--- config.mk ---
export PLATFORM = asap7
export DESIGN_NAME = prefetch_unit
export DESIGN_NICKNAME = d
export VERILOG_FILES = /design/src/rtl/prefetch_unit_pkg.sv /design/src/rtl/prefetch_fifo.sv /design/src/rtl/prefetch_unit.sv
export SDC_FILE = /design/constraint.sdc
export NUM_CORES = 1
export LEC_CHECK = 0
export CORE_MARGIN = 2
export CORE_UTILIZATION = 65
export CORNER = WC
export CTS_CLUSTER_DIAMETER = 15
export DETAILED_ROUTE_END_ITERATION = 8
export DONT_BUFFER_PORTS = 1
export GPL_TIMING_DRIVEN = 0
export PLACE_DENSITY = 0.87
export SLEW_MARGIN = 20
export SYNTH_ARGS = -nofsm -noshare
export SYNTH_HDL_FRONTEND = slang
export SYNTH_SLANG_ARGS = --single-unit
--- constraint.sdc ---
# times in ps, capacitances in fF
create_clock -name clk -period 1290 [get_ports clk]
set_clock_uncertainty 15 [all_clocks]
set_input_delay 64.5 -clock clk [delete_from_list [all_inputs] [get_ports clk]]
set_output_delay 64.5 -clock clk [all_outputs]
set_load 2 [all_outputs]
--- src/rtl/prefetch_unit_pkg.sv ---
// prefetch_unit_pkg: shared types, constants and fetch helper for the prefetch unit
package prefetch_unit_pkg;
  typedef enum logic [1:0] {RUN, WAIT, DISCARD} fetch_state_t;
  typedef enum logic {MODE_ARM, MODE_THUMB} fetch_mode_t;
  localparam int PC_STEP_ARM = 4;
  localparam int PC_STEP_THUMB = 2;
  localparam int PC_W = 32;
  typedef struct packed {
    logic [31:0] instr;
    logic [PC_W-1:0] pc;
    fetch_mode_t mode;
  } fetch_entry_t;
  function automatic logic [31:0] fetch_instr(fetch_mode_t m, logic a1, logic [31:0] d);
    return m == MODE_THUMB ? {16'h0, a1 ? d[31:16] : d[15:0]} : d;
  endfunction
endpackage

--- src/rtl/prefetch_fifo.sv ---
// prefetch_fifo: generic DEPTH-entry synchronous FIFO with single-cycle clear
//   clk, reset (async, active-low), clr, push/din, pop, head (entry at read pointer), count
module prefetch_fifo #(
  parameter int DEPTH = 4,
  parameter type T = logic [31:0]
) (
  input  logic                       clk,
  input  logic                       reset,
  input  logic                       clr,
  input  logic                       push,
  input  logic                       pop,
  input  T                           din,
  output T                           head,
  output logic [$clog2(DEPTH+1)-1:0] count
);
  localparam int AW = $clog2(DEPTH);
  localparam int CW = $clog2(DEPTH + 1);
  T mem [DEPTH];
  logic [AW-1:0] rd, wr;
  assign head = mem[rd];
  always_ff @(posedge clk or negedge reset)
    if (!reset) begin
      rd <= '0;
      wr <= '0;
      count <= '0;
      for (int i = 0; i < DEPTH; i++) mem[i] <= '0;
    end else if (clr) begin
      rd <= '0;
      wr <= '0;
      count <= '0;
    end else begin
      if (push) mem[wr] <= din;
      wr <= wr + AW'(push);
      rd <= rd + AW'(pop);
      count <= count + CW'(push) - CW'(pop);
    end
endmodule

--- src/rtl/prefetch_unit.sv ---
// prefetch_unit: ARM7 instruction prefetch queue between the bus master port and the decoder
//   memory side : mem_req/mem_addr out, mem_ready/mem_rdata in (one outstanding request)
//   control     : flush/flush_pc/thumb restart the stream; reset is async active-low
//   decoder side: ir_valid/ir/ir_pc out, ir_ready in; level = occupied entries
//   PREFETCH_BYPASS_EN: an empty queue forwards returning data to ir in the same cycle
module prefetch_unit
  import prefetch_unit_pkg::*;
#(
  parameter int ADDR_W = 32,
  parameter int DEPTH = 4,
  parameter logic [ADDR_W-1:0] RESET_PC = '0
) (
  input  logic                       clk,
  input  logic                       reset,
  output logic                       mem_req,
  output logic [ADDR_W-1:0]          mem_addr,
  input  logic                       mem_ready,
  input  logic [31:0]                mem_rdata,
  input  logic                       flush,
  input  logic [ADDR_W-1:0]          flush_pc,
  input  logic                       thumb,
  output logic                       ir_valid,
  output logic [31:0]                ir,
  output logic [ADDR_W-1:0]          ir_pc,
  input  logic                       ir_ready,
  output logic [$clog2(DEPTH+1)-1:0] level
);
  fetch_state_t state;
  fetch_mode_t mode_q;
  logic [ADDR_W-1:0] fetch_pc;
  fetch_entry_t din, head;
  logic q_valid, pop, take, push, byp, space;
  assign q_valid = level != '0;
  assign pop = q_valid & ir_ready & ~flush;
  assign take = state == WAIT & mem_ready & ~flush;
  assign space = (int'(level) - int'(pop)) < DEPTH;
  assign din = '{instr: fetch_instr(mode_q, mem_addr[1], mem_rdata), pc: PC_W'(mem_addr), mode: mode_q};
`ifdef PREFETCH_BYPASS_EN
  assign byp = take & ~q_valid;
`else
  assign byp = 1'b0;
`endif
  // a bypassed instruction that the decoder takes immediately never enters the queue
  assign push = take & ~(byp & ir_ready);
  always_comb begin
    ir_valid = q_valid | byp;
    ir = byp ? din.instr : head.mode == MODE_THUMB ? {16'h0, head.instr[15:0]} : head.instr;
    ir_pc = byp ? mem_addr : ADDR_W'(head.pc);
  end
  prefetch_fifo #(.DEPTH(DEPTH), .T(fetch_entry_t)) u_fifo (
    .clk(clk), .reset(reset), .clr(flush), .push(push), .pop(pop),
    .din(din), .head(head), .count(level)
  );
  always_ff @(posedge clk or negedge reset)
    if (!reset) begin
      state <= RUN;
      mode_q <= MODE_ARM;
      fetch_pc <= RESET_PC;
      mem_req <= 1'b0;
      mem_addr <= RESET_PC;
    end else begin
      if (flush) begin
        fetch_pc <= {flush_pc[ADDR_W-1:2], flush_pc[1] & thumb, 1'b0};
        mode_q <= thumb ? MODE_THUMB : MODE_ARM;
      end else if (take)
        fetch_pc <= fetch_pc + ADDR_W'(mode_q == MODE_THUMB ? PC_STEP_THUMB : PC_STEP_ARM);
      case (state)
        RUN:
          if (!flush && space) begin
            state <= WAIT;
            mem_req <= 1'b1;
            mem_addr <= fetch_pc;
          end
        WAIT, DISCARD:
          if (mem_ready) begin
            state <= RUN;
            mem_req <= 1'b0;
          end else if (flush)
            state <= DISCARD;
        default: state <= RUN;
      endcase
    end
endmodule

==> flow_summary.json, run 1 <==
{
  "nets": 2483,
  "clock_latency_ps": 144,
  "grt_pass1_wl_um": 9970,
  "die_w_um": 23.8,
  "setup_viol": 0,
  "grt_max_degree": 330,
  "numCtsBuffers": 40,
  "portBuffers": 0,
  "drc_errors": 0,
  "clockBufferDepth": 3,
  "antennaDiodeCount": 0,
  "syn_avg_cell_area_um2": 0.140,
  "grt_pass1_vias": 17503,
  "cts_root_buf": "BUFx4",
  "vias_per_cell": 7.76,
  "max_slew_margin_pct": 34.9,
  "initial_core_util_pct": 66.6,
  "slew_violations": 0,
  "synth_top_cell_area_share_pct": 48.8,
  "min_to": "u_fifo.mem[238]$_DFFE_PN0P_",
  "hold_buffers": 203,
  "clkSinkCount": 329,
  "post-route-period-util_pct": 50.5,
  "status": "finished clean",
  "routed_wirelength_um": 6740,
  "layout_common_cells": "BUFx2 (386), DFFASRHQNx1 (329), TIEHIx1 (329)",
  "hp-class": "primary input to register",
  "cts_setup_buffers": 0,
  "hpwl_um": 4610,
  "rsz0062_at_grt": "no",
  "grt_use_m4_pct": 4.88,
  "cp-start-kind": "register",
  "p_leak_nw": 3030,
  "hold_viol_final": 0,
  "setup.worst_path.end_class": "output pin",
  "holdCritStartpoint": "mem_rdata[10]",
  "whs_path_depth": 4,
  "required_ps": 1211,
  "synth_cells": 1821,
  "yosysTopAreaCell": "DFFASRHQNx1",
  "place_congestion": 0.600,
  "power-per-cell-area_nw_per_um2": 3240,
  "syn2layout_area_growth_pct": 17.5,
  "finalSetupTns_ps": 0,
  "grt_overflow_total": 0,
  "drive_gt1_share_pct": 38.5,
  "routedWlPerCell_um": 2.62,
  "use_m2_pct": 31.8,
  "path_class": "register to output pin",
  "first_iter_violations": 711,
  "m3_usage_pct": 28.3,
  "ys_seq_area_share_pct": 48.8,
  "fmax_mhz": 1530,
  "setup.worst_path.start": "u_fifo.rd[1]$_DFF_PN0_",
  "num_vias": 19979,
  "worst_slew_pin_slew_ps": 208,
  "peakVddDrop_mv": 1.13,
  "grt_busiest_layer": "M2",
  "mappedNetlistArea_um2": 256,
  "fin_cells": 2574,
  "core_um2": 384,
  "cts_tree": "built",
  "r2r_setup_slack_ps": 698,
  "critPathMaxFanout": 10,
  "die_y_um": 23.8,
  "ant_nets": 0,
  "yosysWarnings": 1,
  "cts_max_level": 2,
  "arrival_ps": 572,
  "yosysUniqueCellTypes": 39,
  "layout_commonest_cell": "BUFx2",
  "r2r-start": "fetch_pc[19]$_DFFE_PN0P_",
  "reg2regPathDepth": 8,
  "post-place-cells": 2294,
  "n_fill_cell": 1700,
  "synth_seq_cells": 329,
  "synth_area_leaders": "DFFASRHQNx1 (49%), OA21x2 (9.7%), NAND2x1 (9.5%)",
  "ios": 171,
  "rows": 72,
  "finalCriticalPeriod_ps": 652,
  "drt_pass1_iterations": 4,
  "maxCapViolations": 0,
  "dieArea_um2": 568,
  "path_clk_slew_ps": 22,
  "gr-usage-all-layers_pct": 13.8,
  "reg2reg_to": "fetch_pc[25]$_DFFE_PN0P_"
}
per-layer routing:
metal  up-vias  wire (um)
M1        6764          -
M4         252       1360
M7           -          0
M6           0          4
M5           4        256
M3        2291       3280
M2       10668       1850
worst max-delay path by stage:
| stage | endpoint | slack, ps | cells after the start |
|---|---|---|---|
| floorplan | fetch_pc[25]$_DFFE_PN0P_ | 795 | 6 |
| global placement | u_fifo.mem[19]$_DFFE_PN0P_ | 736 | 7 |
| detailed placement | u_fifo.mem[12]$_DFFE_PN0P_ | 731 | 7 |
| CTS | ir[24] | 641 | 6 |
| global route | ir[24] | 618 | 6 |
| finish | ir[24] | 638 | 6 |
power by group:
part	internal, W	switching, W	total, W
sequential	0.000313	0.0000570	0.000371
clock	0.0000952	0.0000799	0.000175
combinational	0.000211	0.000213	0.000427
total	0.000620	0.000350	0.000973
stage by stage:
stage / util, % / area, um^2 / hold slack [ps] / total power, W / setup WS (ps)
global placement: 71.4 / 274 / 42.4 / 0.000766 / 736
CTS: 77.5 / 298 / 0.0294 / 0.000966 / 641
finish: 78.2 / 301 / 7.74 / 0.000973 / 638
detailed placement: 71.4 / 274 / 37.5 / 0.000773 / 731
floorplan: - / 270 / 21.3 / 0.000709 / 795
global route: 78.2 / 301 / 0.640 / 0.00100 / 618
sequential cells by signal, summed over array words and instances (netlist names):
| signal | flops |
|---|---|
| u_fifo.mem | 256 |
| fetch_pc | 31 |
| mem_addr | 31 |
| u_fifo.count | 3 |
| state | 2 |
| u_fifo.rd | 2 |
| u_fifo.wr | 2 |
| mem_req | 1 |
| mode_q | 1 |
worst max-delay path, stage by stage (launching register included):
cell and delay [ps]:
DFFASRHQNx1 84, BUFx2 44, BUFx2 56, OA211x2 62, NOR2x1 53, BUFx2 72, OA21x2 52
cell families after synthesis:
logic type      count (synthesis)  share of synthesized area, %
compound gates                556                          22.0
xor+xnor                       21                          1.32
fa+ha+maj                       1                        0.0798
buf+inv                       341                          7.81
flops                         329                          48.8
other cells                     2                        0.0342
simple gates                  571                          20.0
synth_stat cells:
cell,instances
OR2x4,1
OR2x6,1
BUFx2,158
OR3x1,23
AO22x1,2
TIELOx1,1
NOR3x1,2
AND3x1,13
OR5x2,2
AO31x2,3
FAx1,1
AO221x1,1
NAND3x1,1
XOR2x2,11
AOI21x1,1
BUFx3,1
OA211x2,86
BUFx6f,4
DFFASRHQNx1,329
AND5x1,2
AO21x1,201
AND2x2,92
TIEHIx1,1
OR4x2,2
OR4x1,18
AO32x1,1
OR5x1,8
NOR2x1,86
AO211x2,1
XNOR2x2,10
NAND2x1,277
OA21x2,242
OR2x2,40
AOI22x1,1
INVx1,178
OA31x2,1
OAI21x1,12
AND4x1,3
AOI211x1,4
cell type report:
| class | instances | area, um^2 | area share (%) |
|---|---|---|---|
| inverter | 178 | 7.79 | 2.59 |
| sequential | 329 | 125 | 41.5 |
| tap | 144 | 4.20 | 1.40 |
| timing repair buffer | 220 | 17.6 | 5.86 |
| buffer | 163 | 12.2 | 4.06 |
| clock buffer | 58 | 8.46 | 2.81 |
| multi-input combinational | 1149 | 111 | 36.9 |
| clock inverter | 2 | 0.146 | 0.0485 |
| tie | 331 | 14.5 | 4.82 |
Note: power is estimated with default switching activity, not from simulation.
==> inputs of run 2 (changes only) <==
--- a/config.mk
+++ b/config.mk
@@ -6,13 +6,13 @@
 export NUM_CORES = 1
 export LEC_CHECK = 0
 export CORE_MARGIN = 2
-export CORE_UTILIZATION = 65
+export CORE_UTILIZATION = 58
 export CORNER = WC
 export CTS_CLUSTER_DIAMETER = 15
 export DETAILED_ROUTE_END_ITERATION = 8
 export DONT_BUFFER_PORTS = 1
 export GPL_TIMING_DRIVEN = 0
-export PLACE_DENSITY = 0.87
+export PLACE_DENSITY = 0.82
 export SLEW_MARGIN = 20
 export SYNTH_ARGS = -nofsm -noshare
 export SYNTH_HDL_FRONTEND = slang
==> constraint.sdc (replaced) <==
# times in ps, capacitances in fF
create_clock -name clk -period 530 [get_ports clk]
set_clock_uncertainty 15 [all_clocks]
set_input_delay 26.5 -clock clk [delete_from_list [all_inputs] [get_ports clk]]
set_output_delay 26.5 -clock clk [all_outputs]
set_load 2 [all_outputs]
==> run 2 against run 1 <==
Combinational power grew to 2.6 times the previous value. Sequential power is 140% higher. Hold slack worse by 0.62 ps. Worst setup slack worse by 650 ps. Clock-buffer cell count is 6 higher. Non-clock buffer count is 175 higher. Global-route usage is 0.45 points lower. First-iteration DRC count is 6.2% lower. Final cell count is 7.3% higher. Critical path depth stayed put. Final area is 5.6% higher. Routed wire length is 6.5% higher. The run now ends with negative setup slack unresolved.
==> flow_summary.json, run 2 (synthesis results as in run 1) <==
{
  "status": "finished, violations left",
  "violations": "negative setup slack",
  "max_slew_margin_pct": 42.5,
  "drive_gt1_share_pct": 43.5,
  "hp-class": "primary input to async pin",
  "die_w_um": 25.0,
  "routed_wirelength_um": 7180,
  "fin_cells": 2763,
  "ant_nets": 0,
  "use_m2_pct": 28.9,
  "holdWs_ps": 7.11,
  "n_fill_cell": 1884,
  "path_clk_slew_ps": 23,
  "path_class": "register to output pin",
  "peakVddDrop_mv": 3.70,
  "setup.worst_path.end_class": "output pin",
  "portBuffers": 0,
  "num_vias": 20876,
  "first_iter_violations": 667,
  "clkSinkCount": 329,
  "rows": 77,
  "maxCapViolations": 0,
  "ios": 171,
  "hold_viol_final": 0,
  "worst_slew_pin_slew_ps": 184,
  "initial_core_util_pct": 58.9,
  "dieArea_um2": 625,
  "grt_pass1_vias": 18661,
  "grt_use_m4_pct": 4.35,
  "cts_tree": "built",
  "gr-usage-all-layers_pct": 13.4,
  "critPathMaxFanout": 10,
  "fmax_mhz": 1830,
  "largest_register": "u_fifo.mem",
  "drc_errors": 0,
  "hpwl_um": 4630,
  "post-route-period-util_pct": 103,
  "slew_violations": 0,
  "core_um2": 434,
  "reg_top3": "u_fifo.mem: 256 flops, fetch_pc: 31 flops, mem_addr: 31 flops",
  "nets": 2659,
  "largest_reg_flops": 256,
  "clockBufferDepth": 3,
  "layout_common_cells": "BUFx2 (502), DFFASRHQNx1 (329), TIEHIx1 (329)",
  "cp-start-kind": "register",
  "grt_max_degree": 162,
  "arrival_ps": 505,
  "reg2regPathDepth": 7,
  "drt_pass1_iterations": 4,
  "place_congestion": 0.590,
  "finalCriticalPeriod_ps": 546,
  "p_leak_nw": 3350,
  "m3_usage_pct": 28.4,
  "required_ps": 489,
  "numCtsBuffers": 41,
  "power-per-cell-area_nw_per_um2": 7770,
  "die_y_um": 25.0,
  "cts_max_level": 2,
  "post-place-cells": 2306,
  "setup_viol": 19,
  "antennaDiodeCount": 0,
  "grt_busiest_layer": "M2",
  "rsz0062_at_grt": "yes",
  "cts_root_buf": "BUFx4",
  "timing.final.ws_setup_ps": -16.2,
  "syn2layout_area_growth_pct": 24.1,
  "grt_overflow_total": 0,
  "vias_per_cell": 7.56,
  "grt_pass1_wl_um": 10500,
  "layout_commonest_cell": "BUFx2",
  "routedWlPerCell_um": 2.60,
  "clock_latency_ps": 147
}
-- run 2: through the flow --
| stage | utilization (%) | power [W] | cell area (um^2) | TNS, ps | worst slack (ps) |
|---|---|---|---|---|---|
| floorplan | - | 0.00172 | 270 | 0 | 35.0 |
| global placement | 63.2 | 0.00186 | 275 | -2445 | -40.7 |
| detailed placement | 63.4 | 0.00189 | 275 | -2878 | -44.0 |
| CTS | 72.1 | 0.00243 | 313 | -204 | -14.6 |
| global route | 73.1 | 0.00254 | 317 | -1074 | -30.0 |
| finish | 73.1 | 0.00247 | 317 | -236 | -16.2 |
-- run 2: power by group --
part / switching [W] / leakage (nW) / internal (W) / total (W)
clock network: 0.000199 / 165 / 0.000248 / 0.000448
registers: 0.000138 / 795 / 0.000763 / 0.000902
logic: 0.000541 / 2390 / 0.000573 / 0.00112
total: 0.000879 / 3350 / 0.00158 / 0.00247
-- run 2: critical path: stages, from the launching register on --
cell	delay [ps]
DFFASRHQNx1	107
BUFx6f	44
BUFx12f	33
OA211x2	59
NOR2x2	31
BUFx6f	35
OA21x2	41
-- run 2: timing repair --
| action | CTS | global route |
|---|---|---|
| hold buffers | 352 | 1 |
| setup buffers | 7 | 30 |
| hold endpoints to repair | 405 | 1 |
| cloned | 1 | 0 |
| setup endpoints to repair | 161 | 164 |
| pin swaps | 1 | 5 |
| gates resized for setup | 103 | 29 |
-- run 2: metal layers --
layer	up-vias	wire, um	share of wire (%)
M4	308	1230	17
M1	7119	-	-
M3	2244	3630	51
M5	8	350	4.9
M7	-	0	0
M6	4	2	0.028
M2	11193	1970	27
-- run 2: worst paths after layout --
path                                           from                     endpoint  slack (ps)
setup / recovery             u_fifo.rd[1]$_DFF_PN0_                       ir[16]         -16
hold / removal                                reset  u_fifo.mem[192]$_DFFE_PN0P_           7
setup reg to reg           fetch_pc[10]$_DFFE_PN0P_     fetch_pc[24]$_DFFE_PN0P_           3
hold reg to reg            mem_addr[31]$_DFFE_PN0P_  u_fifo.mem[227]$_DFFE_PN0P_          88
max in group asynchronous                     reset      fetch_pc[8]$_DFFE_PN0P_         241
min in group clk                      mem_rdata[24]  u_fifo.mem[252]$_DFFE_PN0P_          11
-- run 2: area by class of cell --
type | count | area (um^2) | area share [%]
Multi-Input combinational cell | 1149 | 111 | 35.1
Timing Repair Buffer | 395 | 30.6 | 9.64
Clock buffer | 64 | 9.16 | 2.88
Tie cell | 331 | 14.5 | 4.56
Buffer | 163 | 14.8 | 4.67
Sequential cell | 329 | 125 | 39.3
Inverter | 178 | 7.81 | 2.46
Tap cell | 154 | 4.49 | 1.41
==> inputs of run 3 (changes only) <==
--- a/config.mk
+++ b/config.mk
@@ -16,4 +16,6 @@
 export SLEW_MARGIN = 20
 export SYNTH_ARGS = -nofsm -noshare
 export SYNTH_HDL_FRONTEND = slang
+export SYNTH_HIERARCHICAL = 1
+export SYNTH_MINIMUM_KEEP_SIZE = 0
 export SYNTH_SLANG_ARGS = --single-unit
==> run 3 against run 2 <==
The run still ends with negative setup slack unresolved. Final cell count up 3.9%. Largest power group unchanged. Flip-flop and latch count up 4. Utilization down 2.8 points. Die area up 8.3%. Sequential share of layout area down 1.4 points. Global-route usage up 0.62 points. Via count up 17%. Sequential power down 27%.
==> flow_summary.json, run 3 <==
{
  "worst_slew_pin_slew_ps": 255,
  "critPathMaxFanout": 10,
  "yosysWarnings": 33,
  "portBuffers": 0,
  "first_iter_violations": 689,
  "grt_pass1_vias": 20990,
  "pre_cts_ws_ps": -64.4,
  "reg2regPathDepth": 7,
  "clockBufferDepth": 3,
  "holdCritStartpoint": "mem_rdata[21]",
  "drc_errors": 0,
  "synth_top_cell_area_share_pct": 44.9,
  "core_um2": 474,
  "ios": 171,
  "die_w_um": 26.0,
  "m3_usage_pct": 30.0,
  "syn2layout_area_growth_pct": 18.3,
  "arrival_ps": 515,
  "vias_per_cell": 8.51,
  "grt_max_degree": 125,
  "finalCriticalPeriod_ps": 556,
  "cts_tree": "built",
  "cts_max_level": 1,
  "ant_nets": 0,
  "path_class": "register to output pin",
  "yosysMostFrequentCell": "DFFASRHQNx1",
  "initial_core_util_pct": 59.4,
  "synth_seq_cells": 333,
  "regArea_um2": 126,
  "mappedNetlistArea_um2": 281,
  "peakVddDrop_mv": 4.73,
  "ys_seq_area_share_pct": 44.9,
  "cp_cell_sequence": "BUFx6f > BUFx12f > BUFx3 > BUFx3 > OA211x2 > AO21x1 > AND2x2",
  "p_leak_nw": 3640,
  "min_to": "u_fifo/mem[184]$_DFFE_PN0P_",
  "largest_register": "u_fifo/mem",
  "numCtsBuffers": 20,
  "rows": 80,
  "finalSetupTns_ps": -438,
  "reg_top3": "u_fifo/mem: 260 flops, fetch_pc: 31 flops, mem_addr: 31 flops",
  "whs_path_depth": 5,
  "r2r_setup_slack_ps": -9,
  "r2r-start": "state[1]$_DFFE_PN0P_",
  "antennaDiodeCount": 0,
  "clkSinkCount": 333,
  "timing.final.ws_setup_ps": -26.1,
  "drt_pass1_iterations": 4,
  "drive_gt1_share_pct": 36.0,
  "fmax_mhz": 1800,
  "gr-usage-all-layers_pct": 14.0,
  "async_flop_share_pct": 100,
  "max_slew_margin_pct": 20.2,
  "required_ps": 489,
  "violations": "negative setup slack",
  "power-per-cell-area_nw_per_um2": 5810,
  "num_vias": 24428,
  "cp-start-kind": "register",
  "path_clk_slew_ps": 25,
  "setup.worst_path.end_class": "output pin",
  "grt_pass1_wl_um": 12100,
  "n_fill_cell": 2169,
  "maxCapViolations": 0,
  "setup_viol": 38,
  "die_y_um": 26.0,
  "layout_common_cells": "BUFx2 (444), DFFASRHQNx1 (333), TIEHIx1 (333)",
  "synthTopCellsByCount": "DFFASRHQNx1 (333), INVx1 (303), AO21x1 (235)",
  "synth_ff_type": "DFFASRHQNx1",
  "post-route-period-util_pct": 105,
  "synth_area_leaders": "DFFASRHQNx1 (45%), AND5x1 (8.1%), AO21x1 (7.3%)",
  "dieArea_um2": 677,
  "status": "finished, violations left",
  "use_m2_pct": 30.5,
  "multi_input_comb_area_um2": 121,
  "slew_violations": 0,
  "hp-class": "primary input to register",
  "grt_busiest_layer": "M2",
  "syn_avg_cell_area_um2": 0.135,
  "clock_latency_ps": 132,
  "nets": 2770,
  "hpwl_um": 5680,
  "routedWlPerCell_um": 2.92,
  "finalPower_w": 0.00193,
  "cts_root_buf": "BUFx8",
  "place_congestion": 0.642,
  "layout_commonest_cell": "BUFx2",
  "yosysUniqueCellTypes": 38,
  "routed_wirelength_um": 8390,
  "cp_common_cell": "BUFx3",
  "grt_overflow_total": 0,
  "yosysTopAreaCell": "DFFASRHQNx1",
  "reg2reg_to": "fetch_pc[11]$_DFFE_PN0P_",
  "rsz0062_at_grt": "yes",
  "hold_viol_final": 0,
  "max_stage_delay_ps": 94,
  "cp_slowest_cell": "DFFASRHQNx1",
  "synth_cells": 2081,
  "grt_use_m4_pct": 4.50,
  "largest_reg_flops": 260
}
-- run 3: changes by cell type in the layout (fill, tap and decap cells not counted), moves of 14 or more --
cell     previous run  this run
AND5x1              2       195
OR5x1               8        73
AO21x1            185       226
BUFx8              40         8
AO21x2             16       133
OR2x2              40         5
AND2x2             92        63
BUFx16f             0        18
OA211x2            86        72
BUFx2             502       444
INVx1             176       298
OA21x2            242       103
NAND2x1           277        99
BUFx3              31        17
-- run 3: where the power goes --
group,internal (W),leakage [nW],switching [W]
clock,0.000250,179,0.000212
combinational,0.000358,2770,0.000451
sequential,0.000601,684,0.0000569
total,0.00121,3640,0.000720
-- run 3: timing repair --
item	CTS	global route
setup buffers	11	19
hold buffers	225	2
setup endpoints to repair	207	81
cloned	1	1
endpoints found under the hold margin	415	4
pin swaps	5	6
-- run 3: how the worst max path moves through the flow --
stage                                start                   endpoint  slack [ps]  depth (start not counted)
floorplan             state[0]$_DFFE_PN0P_  u_fifo/count[2]$_DFF_PN0_         0.7                         10
global placement      state[0]$_DFFE_PN0P_  u_fifo/count[2]$_DFF_PN0_         -54                         10
finish              u_fifo/rd[1]$_DFF_PN0_                     ir[26]         -26                          7
global route        u_fifo/rd[1]$_DFF_PN0_                     ir[30]         -38                          8
CTS                 u_fifo/rd[1]$_DFF_PN0_                     ir[21]         -23                          8
detailed placement    state[0]$_DFFE_PN0P_  u_fifo/count[2]$_DFF_PN0_         -64                         10
-- run 3: layout make-up --
| cell class | instances | area share, % |
|---|---|---|
| tap | 160 | 1.40 |
| clock buffer | 30 | 2.38 |
| sequential | 333 | 37.9 |
| inverter | 307 | 4.08 |
| timing repair buffer | 262 | 6.22 |
| multi-input combinational | 1181 | 36.5 |
| clock inverter | 5 | 0.280 |
| tie | 338 | 4.44 |
| buffer | 256 | 6.75 |
-- run 3: through the flow --
step	cell area, um^2	hold slack [ps]	cells	utilization, %
2_1_floorplan	296	-16.7	2416	-
3_3_place_gp	301	19.1	2576	63.5
3_5_place_dp	302	-10.2	2578	63.7
4_1_cts	330	0.489	2850	69.6
5_1_grt	333	0.113	2872	70.3
6_report	333	4.00	2872	70.3
-- run 3: routing by layer --
layer | part of all wire [%] | wire length [um]
M2 | 27 | 2280
M3 | 50 | 4220
M4 | 18 | 1500
M5 | 4.6 | 382
M6 | 0.036 | 3
M7 | 0.036 | 3
-- run 3: cell families (layout without fill, tap and decap cells) --
kind of cell    count (synthesis)  after routing  synth area share, %
compound gates                577            577                 20.6
xor+xnor                       16             16                0.912
fa+ha+maj                       1              1               0.0726
buf+inv                       564            860                 12.2
flops                         333            333                 44.9
other cells                     3            338               0.0467
simple gates                  587            587                 21.3
-- run 3: critical path, delay by kind of cell (launching register included) --
kind	cells	cell delay (ps)
DFF	1	94
AOI/OAI and AO/OA	2	93
buffers and inverters	4	156
and+or+nand+nor	1	35
